$ cat config.mk
export PLATFORM = asap7
export DESIGN_NAME = audio_stream_packetizer
export DESIGN_NICKNAME = d
export VERILOG_FILES = /design/src/rtl/audio_stream_pkg.sv /design/src/rtl/audio_stream_packetizer_decimator.sv /design/src/rtl/audio_stream_packetizer.sv
export SDC_FILE = /design/constraint.sdc
export NUM_CORES = 1
export LEC_CHECK = 0
export ABC_AREA = 0
export BUFFER_PORTS_ARGS = -buffer_cell BUFx2_ASAP7_75t_R
export CORE_UTILIZATION = 55
export CORNER = BC
export DETAILED_ROUTE_END_ITERATION = 6
export PLACE_DENSITY = 0.82
export REMOVE_ABC_BUFFERS = 1
export SLEW_MARGIN = 20
export SYNTH_ARGS = -nofsm -noshare
export SYNTH_HDL_FRONTEND = slang
export SYNTH_HIERARCHICAL = 1
export SYNTH_MINIMUM_KEEP_SIZE = 0
export SYNTH_SLANG_ARGS = --single-unit
$ cat constraint.sdc
# times in ps, capacitances in fF
create_clock -name clk_in -period 467 [get_ports clk_in]
set_input_delay 23.35 -clock clk_in [delete_from_list [all_inputs] [get_ports clk_in]]
set_output_delay 23.35 -clock clk_in [all_outputs]
set_load 1 [all_outputs]
$ cat src/rtl/audio_stream_pkg.sv
// Shared constants and types for the audio stream packetizer.
package audio_stream_pkg;

  localparam logic [7:0] SYNC_BYTE = 8'hA5;

  typedef enum logic [1:0] {IDLE, SYNC, DATA} pkt_state_t;

  // Wrap point of the decimation counter; 0 and 1 both mean "every sample".
  function automatic logic [7:0] decim_limit(input logic [7:0] decim);
    return (decim <= 8'd1) ? 8'd0 : decim - 8'd1;
  endfunction

endpackage

$ cat src/rtl/audio_stream_packetizer_decimator.sv
// Sample-strobe decimator: flags every decim_in-th accepted sample set as a capture.
module stream_decimator
  import audio_stream_pkg::*;
(
  input  logic       clk_in,
  input  logic       rst_in,
  input  logic       enable_in,
  input  logic [7:0] decim_in,
  input  logic       valid_in,
  output logic       capture_out
);

  logic [7:0] cnt;

  // Counter wraps with >= so a shrinking decim_in never strands it above the limit.
  always_ff @(posedge clk_in) begin
    if (rst_in) begin
      cnt <= 8'd0;
    end else if (!enable_in) begin
      cnt <= 8'd0;
    end else if (valid_in) begin
      cnt <= (cnt >= decim_limit(decim_in)) ? 8'd0 : cnt + 8'd1;
    end
  end

  assign capture_out = enable_in && valid_in && (cnt == 8'd0);

endmodule

$ cat src/rtl/audio_stream_packetizer.sv
// Multi-channel sample packetizer: decimates, truncates and serialises frames onto a
// valid/ready byte stream with one frame of buffering and a saturating drop counter.
module audio_stream_packetizer
  import audio_stream_pkg::*;
#(
  parameter int unsigned NUM_CH    = 4,
  parameter int unsigned SAMPLE_W  = 24,
  parameter int unsigned OUT_BYTES = 2,
  parameter bit          SYNC_EN   = 1'b1
) (
  input  logic                               clk_in,
  input  logic                               rst_in,
  input  logic                               enable_in,
  input  logic [7:0]                         decim_in,
  input  logic [$clog2(NUM_CH+1)-1:0]        num_ch_in,
  input  logic [NUM_CH-1:0][SAMPLE_W-1:0]    sample_in,
  input  logic                               valid_in,
  output logic [7:0]                         tx_data_out,
  output logic                               tx_valid_out,
  input  logic                               tx_ready_in,
  output logic                               busy_out,
  output logic                               frame_done_out,
  output logic [15:0]                        drop_count_out
);

  localparam int unsigned CH_W    = $clog2(NUM_CH + 1);
  localparam int unsigned OUT_W   = OUT_BYTES * 8;
  localparam int unsigned FRAME_W = NUM_CH * OUT_W;
  localparam int unsigned BI_W    = (OUT_BYTES > 1) ? $clog2(OUT_BYTES) : 1;

  pkt_state_t          state;
  logic                capture;
  logic [FRAME_W-1:0]  cap_frame, act_frame, pend_frame, start_frame;
  logic [CH_W-1:0]     cap_nch, act_nch, pend_nch, start_nch;
  logic [BI_W-1:0]     byte_idx;
  logic [CH_W-1:0]     ch_idx;
  logic                pend_valid, pend_valid_nxt;
  logic                hs, last_hs, pend_ok, start, drop_inc, busy_nxt;
  logic                unused_sample_bits;

  stream_decimator u_decim (
    .clk_in      (clk_in),
    .rst_in      (rst_in),
    .enable_in   (enable_in),
    .decim_in    (decim_in),
    .valid_in    (valid_in),
    .capture_out (capture)
  );

  // Truncated capture image, ch0 in the most significant slot so bytes shift out MSB first.
  always_comb begin
    cap_frame = '0;
    for (int i = 0; i < NUM_CH; i++) begin
      cap_frame[(NUM_CH-1-i)*OUT_W +: OUT_W] = sample_in[i][SAMPLE_W-1 -: OUT_W];
    end
    if (num_ch_in == '0)                     cap_nch = CH_W'(1);
    else if (num_ch_in > CH_W'(NUM_CH))      cap_nch = CH_W'(NUM_CH);
    else                                     cap_nch = num_ch_in;
  end

  assign unused_sample_bits = ^sample_in;

  // Handshake decode and next-frame selection; pending always outranks a fresh capture.
  always_comb begin
    hs       = tx_valid_out && tx_ready_in;
    last_hs  = (state == DATA) && hs && (byte_idx == BI_W'(OUT_BYTES - 1)) &&
               (ch_idx == act_nch - CH_W'(1));
    pend_ok  = pend_valid && enable_in;
    start    = ((state == IDLE) && capture) || (last_hs && (pend_ok || capture));
    start_frame = (last_hs && pend_ok) ? pend_frame : cap_frame;
    start_nch   = (last_hs && pend_ok) ? pend_nch   : cap_nch;
    drop_inc = capture && (state != IDLE) && !last_hs && pend_valid;

    if (last_hs && pend_ok)                             pend_valid_nxt = capture;
    else if (!enable_in)                                pend_valid_nxt = 1'b0;
    else if (capture && (state != IDLE) && !last_hs)    pend_valid_nxt = 1'b1;
    else                                                pend_valid_nxt = pend_valid;

    busy_nxt = start || ((state != IDLE) && !last_hs) || pend_valid_nxt;
  end

  // Serializer FSM with active/pending frame registers and drop counter.
  always_ff @(posedge clk_in) begin
    if (rst_in) begin
      state          <= IDLE;
      act_frame      <= '0;
      act_nch        <= '0;
      pend_frame     <= '0;
      pend_nch       <= '0;
      pend_valid     <= 1'b0;
      byte_idx       <= '0;
      ch_idx         <= '0;
      tx_data_out    <= 8'h00;
      tx_valid_out   <= 1'b0;
      busy_out       <= 1'b0;
      frame_done_out <= 1'b0;
      drop_count_out <= 16'h0000;
    end else begin
      frame_done_out <= last_hs;
      busy_out       <= busy_nxt;
      pend_valid     <= pend_valid_nxt;

      if (start) begin
        act_nch      <= start_nch;
        byte_idx     <= '0;
        ch_idx       <= '0;
        tx_valid_out <= 1'b1;
        if (SYNC_EN) begin
          state       <= SYNC;
          tx_data_out <= SYNC_BYTE;
          act_frame   <= start_frame;
        end else begin
          state       <= DATA;
          tx_data_out <= start_frame[FRAME_W-1 -: 8];
          act_frame   <= start_frame << 8;
        end
      end else if (last_hs) begin
        state        <= IDLE;
        tx_valid_out <= 1'b0;
        tx_data_out  <= 8'h00;
      end else if (hs) begin
        state       <= DATA;
        tx_data_out <= act_frame[FRAME_W-1 -: 8];
        act_frame   <= act_frame << 8;
        if (state == DATA) begin
          if (byte_idx == BI_W'(OUT_BYTES - 1)) begin
            byte_idx <= '0;
            ch_idx   <= ch_idx + CH_W'(1);
          end else begin
            byte_idx <= byte_idx + BI_W'(1);
          end
        end
      end

      // Pending slot takes a capture only while a frame is in flight.
      if (last_hs && pend_ok) begin
        if (capture) begin
          pend_frame <= cap_frame;
          pend_nch   <= cap_nch;
        end
      end else if (enable_in && capture && (state != IDLE) && !last_hs && !pend_valid) begin
        pend_frame <= cap_frame;
        pend_nch   <= cap_nch;
      end

      if (drop_inc && (drop_count_out != 16'hFFFF)) begin
        drop_count_out <= drop_count_out + 16'd1;
      end
    end
  end

endmodule

After elaboration in Yosys (flattened, before gate mapping)
Cells that the tools add are included.
Widths: inputs -> output; s select.
Operators by class
  $add $sub $neg: 6
  $lt $le $gt $ge: 3
  equal/unequal tests: 5
  muxes and demuxes: 27
  bitwise operators: 2
  reduce and logical (&&, ||, !) cells: 40
Operator list (count)
  $mux 64: 7
  $mux 8: 5
  $logic_and 1x1->1: 19
  $mux 3: 6
  $add 16x1->16 const B: 1
  $ne 16x16->1 const B: 1
  $mux 1: 9
  $add 8x1->8 const B: 1
  $ge 8x8->1: 1
  $le 8x1->1 const B: 1
  $logic_not 8->1: 1
  $reduce_bool 2->1: 4
  $sub 8x1->8 const B: 1
  $logic_or 1x1->1: 4
  $reduce_and 2->1: 2
  $reduce_and 4->1: 1
  $reduce_or 2->1: 2
  $add 3x1->3 const B: 1
  $eq 3x3->1: 1
  $gt 3x3->1 const B: 1
  $logic_not 3->1: 1
  $reduce_and 3->1: 1
  $reduce_bool 3->1: 1
  $reduce_or 3->1: 1
  8 further kinds: 10
Word-level totals
  bits in registers: 176
  input port bits: 112
  output and inout bits: 27

Longest topological paths before layout
Gate-level depths: netlist of run 1.
  word-level depth: 10
  mapped depth: 10
  mapped depth without buffers: 7

Modules after synthesis
The synthesis of run 1 kept the hierarchy.
By module, submodules not included
  audio_stream_packetizer: times used 1, cells each 870, area an instance 114.497 um2, seq. area each 48.989 um2
  stream_decimator: times used 1, cells each 76, area an instance 9.623 um2, seq. area each 2.333 um2

Worst setup path after synthesis of run 1
OpenSTA, ideal clock, no wires.
  path kind: register -> register
  start: register u_decim.cnt[2]
  end: register pend_frame[38]
  library setup time: 10.1 ps
  data arrival time: 231.8 ps
  path slack: 225.1 ps
  stages on the path, launching flop included: 10
  cell sequence: DFFHQNx1 BUFx2 AND4x1 AND4x1 BUFx2 AND4x1 AOI22x1 BUFx3 BUFx2 OA211x2
On the way
  word-level cells in the longest chain between the ends: 8
RTL lines
  from (decl): line audio_stream_packetizer_decimator.sv:13  | logic [7:0] cnt;
  from (signal assigned): line audio_stream_packetizer_decimator.sv:22  | cnt <= (cnt >= decim_limit(decim_in)) ? 8'd0 : cnt + 8'd1;
  $logic_not 8->1 (*): line audio_stream_packetizer_decimator.sv:26  | assign capture_out = enable_in && valid_in && (cnt == 8'd0);
  $logic_and 1x1->1 (*): line audio_stream_packetizer_decimator.sv:26
  via capture: line audio_stream_packetizer.sv:32  | logic capture;
  $logic_and 1x1->1 (4 in series): line audio_stream_packetizer.sv:141  | end else if (enable_in && capture && (state != IDLE) && !last_hs && !pend_valid) begin
  $reduce_bool 2->1 (no line)
  $reduce_and 2->1 (no line) (*)
  to (signal assigned): line audio_stream_packetizer.sv:138  | pend_frame <= cap_frame;
  to (signal assigned): line audio_stream_packetizer.sv:142  | pend_frame <= cap_frame;
  to (decl): line audio_stream_packetizer.sv:33  | logic [FRAME_W-1:0] cap_frame, act_frame, pend_frame, start_frame;
The timed path passes the listed nets; every way through them passes the cells marked *.
A chain may end at the register's enable or synchronous reset.

Final worst setup path of run 1
  start: register tx_valid_out
  end: register pend_frame[10]
On the way
  word-level cells in the longest chain between the ends: 9
RTL lines
  from (decl): line audio_stream_packetizer.sv:19  | output logic tx_valid_out,
  from (signal assigned): line audio_stream_packetizer.sv:94  | tx_valid_out <= 1'b0;
  from (signal assigned): line audio_stream_packetizer.sv:107  | tx_valid_out <= 1'b1;
  from (signal assigned): line audio_stream_packetizer.sv:119  | tx_valid_out <= 1'b0;
  $logic_and 1x1->1 (*): line audio_stream_packetizer.sv:65  | hs = tx_valid_out && tx_ready_in;
  $logic_and 1x1->1 (*) (3 in series): line audio_stream_packetizer.sv:66  | last_hs = (state == DATA) && hs && (byte_idx == BI_W'(OUT_BYTES - 1)) &&
  $logic_not 1->1: line audio_stream_packetizer.sv:141
  $logic_and 1x1->1 (2 in series): line audio_stream_packetizer.sv:141
  $reduce_bool 2->1 (no line)
  $reduce_and 2->1 (no line)
Mark *: on every way between the ends. The rest lies on a longest branch, timed or not.

==> results of run 1 <==
[final cells by class]
cell class,instances,share of cell area (%)
multi-input combinational,637,43.6
timing repair buffer,258,12.9
tap,110,2.18
clock inverter,5,0.486
inverter,58,1.75
sequential,176,34.9
clock buffer,25,4.17
[metrics by stage]
stage | std cells | util, % | TNS [ps]
after floorplan | 871 | - | -2534
after global placement | 1093 | 58.3 | 0
after detailed placement | 1093 | 58.3 | 0
after CTS | 1261 | 66.0 | 0
after global routing | 1269 | 66.2 | 0
final | 1269 | 66.2 | 0
[cell families (layout without fill, tap and decap cells)]
kind of cell	after synthesis	in the layout	share of synthesized area (%)
AO/OA/AOI/OAI	276	276	24.4
AND/OR/NAND/NOR	346	346	25.2
XOR/XNOR	15	15	1.96
buffers and inverters	133	346	7.04
flip-flops	176	176	41.3
[metal layers]
| layer | wire length [µm] | global-route usage [%] |
|---|---|---|
| M2 | 899 | 22.9 |
| M3 | 1210 | 20.9 |
| M4 | 211 | 2.82 |
| M5 | 65 | 2.31 |
| M6 | 0 | 0 |
| M7 | 0 | 0 |
[worst max-delay path, delay by kind of cell, from the launching register on]
kind                   cells  cell delay (ps)
flip-flops                 1               42
AO/OA/AOI/OAI              3               77
AND/OR/NAND/NOR            3              100
buffers and inverters      2               37
[timing repair]
action | CTS | global route
hold buffers | 138 | 8
hold endpoints to repair | 140 | 8
endpoints found under the setup margin | 0 | 0
[state kept, by name, summed over array words and instances, names as in the netlist, 2 cells and up]
register	flops
act_nch	3
pend_frame	64
pend_nch	3
drop_count_out	16
tx_data_out	8
act_frame	64
state	2
ch_idx	3
u_decim/cnt	8
[placed cells by master, fill, tap and decap left out, types with 9 or more instances in the layout]
master / n
BUFx2: 252
NAND2x1: 177
DFFHQNx1: 176
OA211x2: 82
AO21x1: 81
NOR2x1: 70
AO32x1: 64
INVx1: 56
OR3x1: 22
AND2x2: 17
OA21x2: 16
BUFx10: 16
AND3x1: 13
OAI21x1: 10
XNOR2x2: 9
[where the power goes]
part,internal (mW),switching [mW]
registers,0.611,0.0217
clock network,0.386,0.229
logic,0.0929,0.0751
[worst max path at each step]
stage	endpoint	slack, ps	cells after the start
after floorplan	pend_nch[0]	-50	7
after global placement	act_frame[20]	153	7
after detailed placement	act_frame[51]	150	7
after CTS	act_frame[35]	149	7
after global routing	act_frame[46]	132	7
final	pend_frame[10]	104	8
==> results_dict.tcl, run 1 <==
set metrics [dict create \
    core_um2 222 \
    holdWs_ps 0.468 \
    drt_iter0_markers 274 \
    synth_cells 946 \
    rsz0062_at_grt "false" \
    grt_pass1_vias 8871 \
    drt-wirelength-per-cell_um 1.88 \
    min_delay_path_depth 4 \
    port_buffers 106 \
    grt_usage_pct 10.0 \
    worstPathMaxFanout 90 \
    ff_latch_area_um2 51.3 \
    ys_seq_area_share_pct 41.3 \
    dpl_cell_area_um2 130 \
    hold_end "act_frame[57]" \
    grt_max_degree 91 \
    synth_top_area_share_pct 41.3 \
    max_freq_ghz 2.76 \
    hold_viol_final 0 \
    rows 55 \
    syn_area_um2 124 \
    start_util_pct 55.9 \
    r2r_slack_ps 104 \
    arrival_ps 414 \
    gp_congestion 0.521 \
    path_common_cell "NAND2x1" \
    worst_slack_ps 104 \
    finalCritPeriodShare_pct 77.6 \
    nets 1260 \
    synth_top_area_cell "DFFHQNx1" \
    clk_latency_ps 63 \
    critPathLaunch "tx_valid_out" \
    grt_remaining_overflow 0 \
    drt_wl_total_mm 2.39 \
    maxSlewHeadroom_pct 8.10 \
    cts_root_buf "BUFx4" \
    cts_sinks 176 \
    setup_violations 0 \
    cts_resized 0 \
    synth-seq-cells 176 \
    critPathKind "reg2reg" \
    die_area_um2 290 \
    required_ps 518 \
    cts.clk_slew.worst_paths_ps 14 \
    status "complete, no violations" \
    vias 9292 \
    post-place-ws_ps 150 \
    start_kind "flop" \
    worstReg2RegEnd "pend_frame[10]" \
    htree_levels 4 \
    cts_buffer_depth 2 \
    slew_viol_final 0 \
    area_growth_pct 18.5 \
    power.total_mw 1.41 \
    reg2regPathDepth 8 \
    cts_setup_buffers 0 \
    fin_area_um2 147 \
    viasPerCell 7.32 \
    end_kind "flop" \
    fillers 1121 \
    max_stage_delay_ps 42 \
    die_w_um 17.0 \
    grt_pass1_wl_mm 3.91 \
    drive_gt1_share_pct 38.4 \
    worstPathCellList "INVx3 > NAND2x1 > OR4x1 > AO21x2 > AOI22x1 > BUFx6f > NAND2x1 > OA211x2" \
    avgSynthCellArea_um2 0.131 \
    multi_input_area_um2 64.1 \
    r2r_start "tx_valid_out" \
    pin_count 139 \
    skew_ps 4.32 \
    worst_pin_slew_ps 294 \
    ys_types 43 \
    async_reset_ff_share_pct 0 \
    synthFlopType "DFFHQNx1" \
    ys_top_cells_by_count "NAND2x1 (178), DFFHQNx1 (176), OA211x2 (82)" \
    dpl.hpwl_mm 1.39 \
    slowest_stage "DFFHQNx1" \
    yosysWarnings 33 \
    min_path_type "in2reg" \
    insertedDiodeCount 0 \
    synth.area.top_cells "DFFHQNx1 (41%), NAND2x1 (13%), OA211x2 (7.7%)" \
    power_density_nw_per_um2 9620 \
    firstDrtPassIters 4 \
    timing.final.crit_period_ps 363 \
    ant_nets 0 \
    cts_buffers 17 \
    cellLeakagePower_nw 90.7 \
    min-delay-start "sample_in[17]" \
    synth.most_common_cell "NAND2x1" \
    max_cap_violations 0 \
    cts_tree "done" \
    die_y_um 17.0 \
    peakVddDrop_uv 5330 \
    drc_errors 0 \
]
No activity file was read; power rests on OpenSTA's default activity.
==> run 2: changes to the inputs <==
- CORE_UTILIZATION: 55 -> 52
- clock period: 467 -> 310 ps (I/O delays scaled with it)
==> results_dict.tcl, run 2 (synthesis gave the netlist of run 1 again) <==
set metrics [dict create \
    cts_sinks 176 \
    cts.clk_slew.worst_paths_ps 14 \
    clk_latency_ps 65 \
    firstDrtPassIters 4 \
    cts_root_buf "BUFx4" \
    worstPathCellList "XOR2x1 > OR2x2 > AO21x1 > AO21x2 > BUFx3 > AOI22x1 > AND2x4 > AO32x1" \
    ant_nets 0 \
    min_delay_path_depth 5 \
    multi_input_area_um2 64.1 \
    insertedDiodeCount 0 \
    die_w_um 17.4 \
    worstReg2RegEnd "act_frame[8]" \
    placed_cells 1111 \
    critPathLaunch "act_nch[2]" \
    r2r_slack_ps 33 \
    grt_usage_pct 10.2 \
    r2r_start "act_nch[2]" \
    cts_buffer_depth 2 \
    setup_violations 0 \
    gp_congestion 0.533 \
    cts_tree "done" \
    peakVddDrop_uv 5420 \
    worst_pin_slew_ps 145 \
    ff_latch_area_um2 51.3 \
    cts_buffers 17 \
    area_growth_pct 23.3 \
    post-place-ws_ps 40.9 \
    rsz0062_at_grt "false" \
    reg_top3 "act_frame x64, pend_frame x64, drop_count_out x16" \
    grt_pass1_wl_mm 4.20 \
    die_y_um 17.4 \
    hold_viol_final 0 \
    cts_setup_buffers 0 \
    power_density_nw_per_um2 13400 \
    min-delay-start "sample_in[63]" \
    drt_iter0_markers 337 \
    max_freq_ghz 3.61 \
    required_ps 364 \
    end_kind "flop" \
    vias 9863 \
    drt-wirelength-per-cell_um 1.86 \
    worstPathMaxFanout 64 \
    fillers 1101 \
    grt_remaining_overflow 0 \
    arrival_ps 331 \
    reg2regPathDepth 8 \
    core_um2 233 \
    utilization_pct 65.7 \
    viasPerCell 7.26 \
    final-instance-count-excl-fill 1358 \
    status "complete, no violations" \
    drc_errors 0 \
    finalCritPeriodShare_pct 89.4 \
    cellLeakagePower_nw 96.9 \
    port_buffers 106 \
    most-common-layout-cells "BUFx2 (323), NAND2x1 (177), DFFHQNx1 (176)" \
    start_kind "flop" \
    grt_max_degree 67 \
    rows 56 \
    max_stage_delay_ps 49 \
    grt_pass1_vias 9384 \
    layout_commonest_cell "BUFx2" \
    timing.final.crit_period_ps 277 \
    nets 1347 \
    dpl.hpwl_mm 1.51 \
    skew_ps 6.58 \
    worst_slack_ps 32.8 \
    hold_end "act_frame[23]" \
    die_area_um2 304 \
    drive_gt1_share_pct 42.7 \
    cts_resized 0 \
    slowest_stage "DFFHQNx1" \
    min_path_type "in2reg" \
    drt_wl_total_mm 2.53 \
    start_util_pct 53.3 \
    maxSlewHeadroom_pct 54.6 \
    slew_viol_final 0 \
    max_cap_violations 0 \
    htree_levels 4 \
    critPathKind "reg2reg" \
    pin_count 139 \
]
run 2: cell count changes in the layout (fill, tap and decap cells not counted), sizes merged:
cell / delta
CKINVDC: -1
BUF: +88
run 2: worst max path at each step:
stage | to | depth (start not counted)
6_report | act_frame[8] | 8
5_1_grt | pend_frame[10] | 9
4_1_cts | pend_frame[44] | 9
3_5_place_dp | act_frame[5] | 8
3_3_place_gp | act_frame[12] | 8
2_1_floorplan | pend_nch[0] | 7
run 2: critical path, delay by kind of cell, from the launching register on:
family / cells / cell delay, ps
AND/OR/NAND/NOR: 2 / 53
XOR/XNOR: 1 / 25
buffers and inverters: 1 / 23
AO/OA/AOI/OAI: 4 / 91
flip-flops: 1 / 49
run 2: where the power goes:
part	internal, mW	switching, mW
Combinational	0.144	0.117
Sequential	0.920	0.0329
Clock	0.508	0.329
Total	1.57	0.479
run 2: layout make-up:
type / instances / area share [%]
Multi-Input combinational cell: 637 / 41.9
Clock inverter: 4 / 0.229
Timing Repair Buffer: 345 / 16.9
Sequential cell: 176 / 33.5
Clock buffer: 26 / 3.61
Tap cell: 112 / 2.13
Inverter: 58 / 1.69
run 2: what timing repair did:
action	in CTS	in global routing
endpoints found under the setup margin	0	0
endpoints found under the hold margin	150	7
hold buffers	210	7
run 2: metrics by stage:
stage	hold WS [ps]	power (mW)	TNS, ps	area (µm²)
floorplan	10.2	1.15	-21688	118
global placement	38.6	1.19	0	131
detailed placement	39.1	1.19	0	131
CTS	0.454	2.05	0	152
global route	0.550	2.09	0	153
finish	1.87	2.05	0	153
run 2: layer usage:
layer	wire length (µm)	GRT usage, %	part of all wire, %
M7	0	0	0
M6	0	0	0
M5	66	2.44	2.6
M4	275	3.05	11
M3	1290	21.3	51
M2	895	22.9	35
==> run 3: changes to the inputs <==
--- a/config.mk
+++ b/config.mk
@@ -7,5 +7,5 @@
 export LEC_CHECK = 0
 export ABC_AREA = 0
-export BUFFER_PORTS_ARGS = -buffer_cell BUFx2_ASAP7_75t_R
+export BUFFER_PORTS_ARGS = -buffer_cell BUFx4_ASAP7_75t_R
 export CORE_UTILIZATION = 52
 export CORNER = BC
==> constraint.sdc (replaced) <==
# times in ps, capacitances in fF
create_clock -name clk_in -period 310 [get_ports clk_in]
set_input_delay 46.5 -clock clk_in [delete_from_list [all_inputs] [get_ports clk_in]]
set_output_delay 46.5 -clock clk_in [all_outputs]
set_load 1 [all_outputs]
==> results_dict.tcl, run 3 (synthesis gave the netlist of run 1 again) <==
set metrics [dict create \
    cellLeakagePower_nw 90.3 \
    start_util_pct 53.3 \
    final-instance-count-excl-fill 1141 \
    drive_gt1_share_pct 30.6 \
    peakVddDrop_uv 5580 \
    min_path_type "in2reg" \
    max_cap_violations 0 \
    reg_top3 "act_frame x64, pend_frame x64, drop_count_out x16" \
    clk_latency_ps 64 \
    drt-wirelength-per-cell_um 1.95 \
    critPathKind "reg2reg" \
    grt_usage_pct 9.01 \
    worstPathCellList "XOR2x1 > OR2x2 > AO21x1 > AO211x2 > BUFx24 > NOR2x1 > AO21x1 > AO32x1" \
    fin_area_um2 141 \
    grt_max_degree 71 \
    rows 56 \
    cts_sinks 176 \
    finalCritPeriodShare_pct 95.7 \
    worstPathMaxFanout 70 \
    net-switching-power_mw 0.510 \
    start_kind "flop" \
    wl_m3_mm 1.06 \
    vias 8721 \
    pwr-share-clk_pct 40.4 \
    insertedDiodeCount 0 \
    die_area_um2 304 \
    grt_remaining_overflow 0 \
    viasPerCell 7.64 \
    cts.clk_slew.worst_paths_ps 14 \
    cp.depth 8 \
    layout_commonest_cell "NAND2x1" \
    firstDrtPassIters 4 \
    timing.final.crit_period_ps 297 \
    arrival_ps 350 \
    drt_iter0_markers 274 \
    hold_viol_final 0 \
    worst_pin_slew_ps 205 \
    dpl_cell_area_um2 135 \
    path_common_cell "AO21x1" \
    required_ps 363 \
    pin_count 139 \
    drt_wl_total_mm 2.22 \
    wl_m4_um 237 \
    swShare_pct 25.8 \
    die_y_um 17.4 \
    min_delay_path_depth 3 \
    slowest_stage "DFFHQNx1" \
    power.internal_mw 1.47 \
    placed_cells 1108 \
    rsz0062_at_grt "false" \
    power_frac_comb_pct 11.4 \
    area_growth_pct 13.4 \
    maxSlewHeadroom_pct 36.0 \
    cts_buffers 17 \
    slew_viol_final 0 \
    drc_errors 0 \
    fillers 1151 \
    max_stage_delay_ps 49 \
    core_um2 233 \
    ant_nets 0 \
    skew_ps 5.32 \
    nets 1128 \
    cts_tree "done" \
    cts_root_buf "BUFx4" \
    grt_pass1_vias 7998 \
    top_layer_used "M5" \
    wl_m2_um 851 \
    power_density_nw_per_um2 14000 \
    end_kind "flop" \
    holdWs_ps 6.93 \
    path_buf_inv 1 \
    critical_path.top_delay_family "compound AO/OA/AOI/OAI gates" \
    setup_violations 0 \
    cts_buffer_depth 2 \
    dpl.hpwl_mm 1.48 \
    seqPwrFrac_pct 48.2 \
    status "complete, no violations" \
    die_w_um 17.4 \
    gp_congestion 0.526 \
    most-common-layout-cells "NAND2x1 (177), DFFHQNx1 (176), BUFx4 (107)" \
    htree_levels 4 \
    grt_pass1_wl_mm 3.68 \
    reg2regPathDepth 8 \
    port_buffers 106 \
    max_freq_ghz 3.37 \
    power.total_mw 1.98 \
]
## run 3: cell types whose count changed in the layout (fill, tap and decap cells not counted), moves of 3 or more
| cell | change |
|---|---|
| BUFx2 | -322 |
| BUFx4 | +106 |
| INVx6 | +5 |
| BUFx4f | -3 |
| BUFx6f | -3 |
## run 3: layout make-up
type	count	area, µm²	share of cell area (%)
inverter	58	2.58	1.83
timing repair buffer	126	13.4	9.54
clock inverter	12	1.76	1.25
sequential	176	51.3	36.5
multi-input combinational	637	64.1	45.6
clock buffer	20	4.27	3.04
tap	112	3.27	2.32
## run 3: power groups by stage
stage / clock network [mW] / registers (mW) / logic [mW]
after CTS: 0.804 / 0.953 / 0.224
after floorplan: 0 / 0.978 / 0.170
after global routing: 0.828 / 0.953 / 0.235
final: 0.799 / 0.952 / 0.225
after detailed placement: 0 / 0.980 / 0.223
after global placement: 0 / 0.980 / 0.222
## run 3: final timing paths
path / end / startpoint / slack, ps
worst max register to register: act_frame[46] / act_nch[2] / 13
worst min register to register: drop_count_out[15] / drop_count_out[15] / 39
worst max-delay path: act_frame[46] / act_nch[2] / 13
worst min-delay path: pend_nch[1] / num_ch_in[2] / 7
## run 3: metrics by stage
step | TNS, ps | util (%) | setup WS [ps]
2_1_floorplan | -21688 | - | -207
3_3_place_gp | 0 | 57.9 | 31.5
3_5_place_dp | 0 | 57.9 | 29.6
4_1_cts | 0 | 60.5 | 35.2
5_1_grt | 0 | 60.5 | 17.0
6_report | 0 | 60.5 | 13.5
## run 3: what timing repair did
action	4_1_cts	5_1_grt
setup buffers	0	0
hold buffers	0	1
endpoints found under the hold margin	0	3
gates resized for setup	0	0
## run 3: metal layers
metal  up-vias  GRT usage, %
M4          69          3.31
M3         490          17.2
M7           -             0
M6           0             0
M5           0          2.52
M2        4697          21.2
M1        3465             -
## run 3: tightest hold or removal path: stages
cell and delay [ps]:
BUFx4 16, OR3x1 12, AOI21x1 7
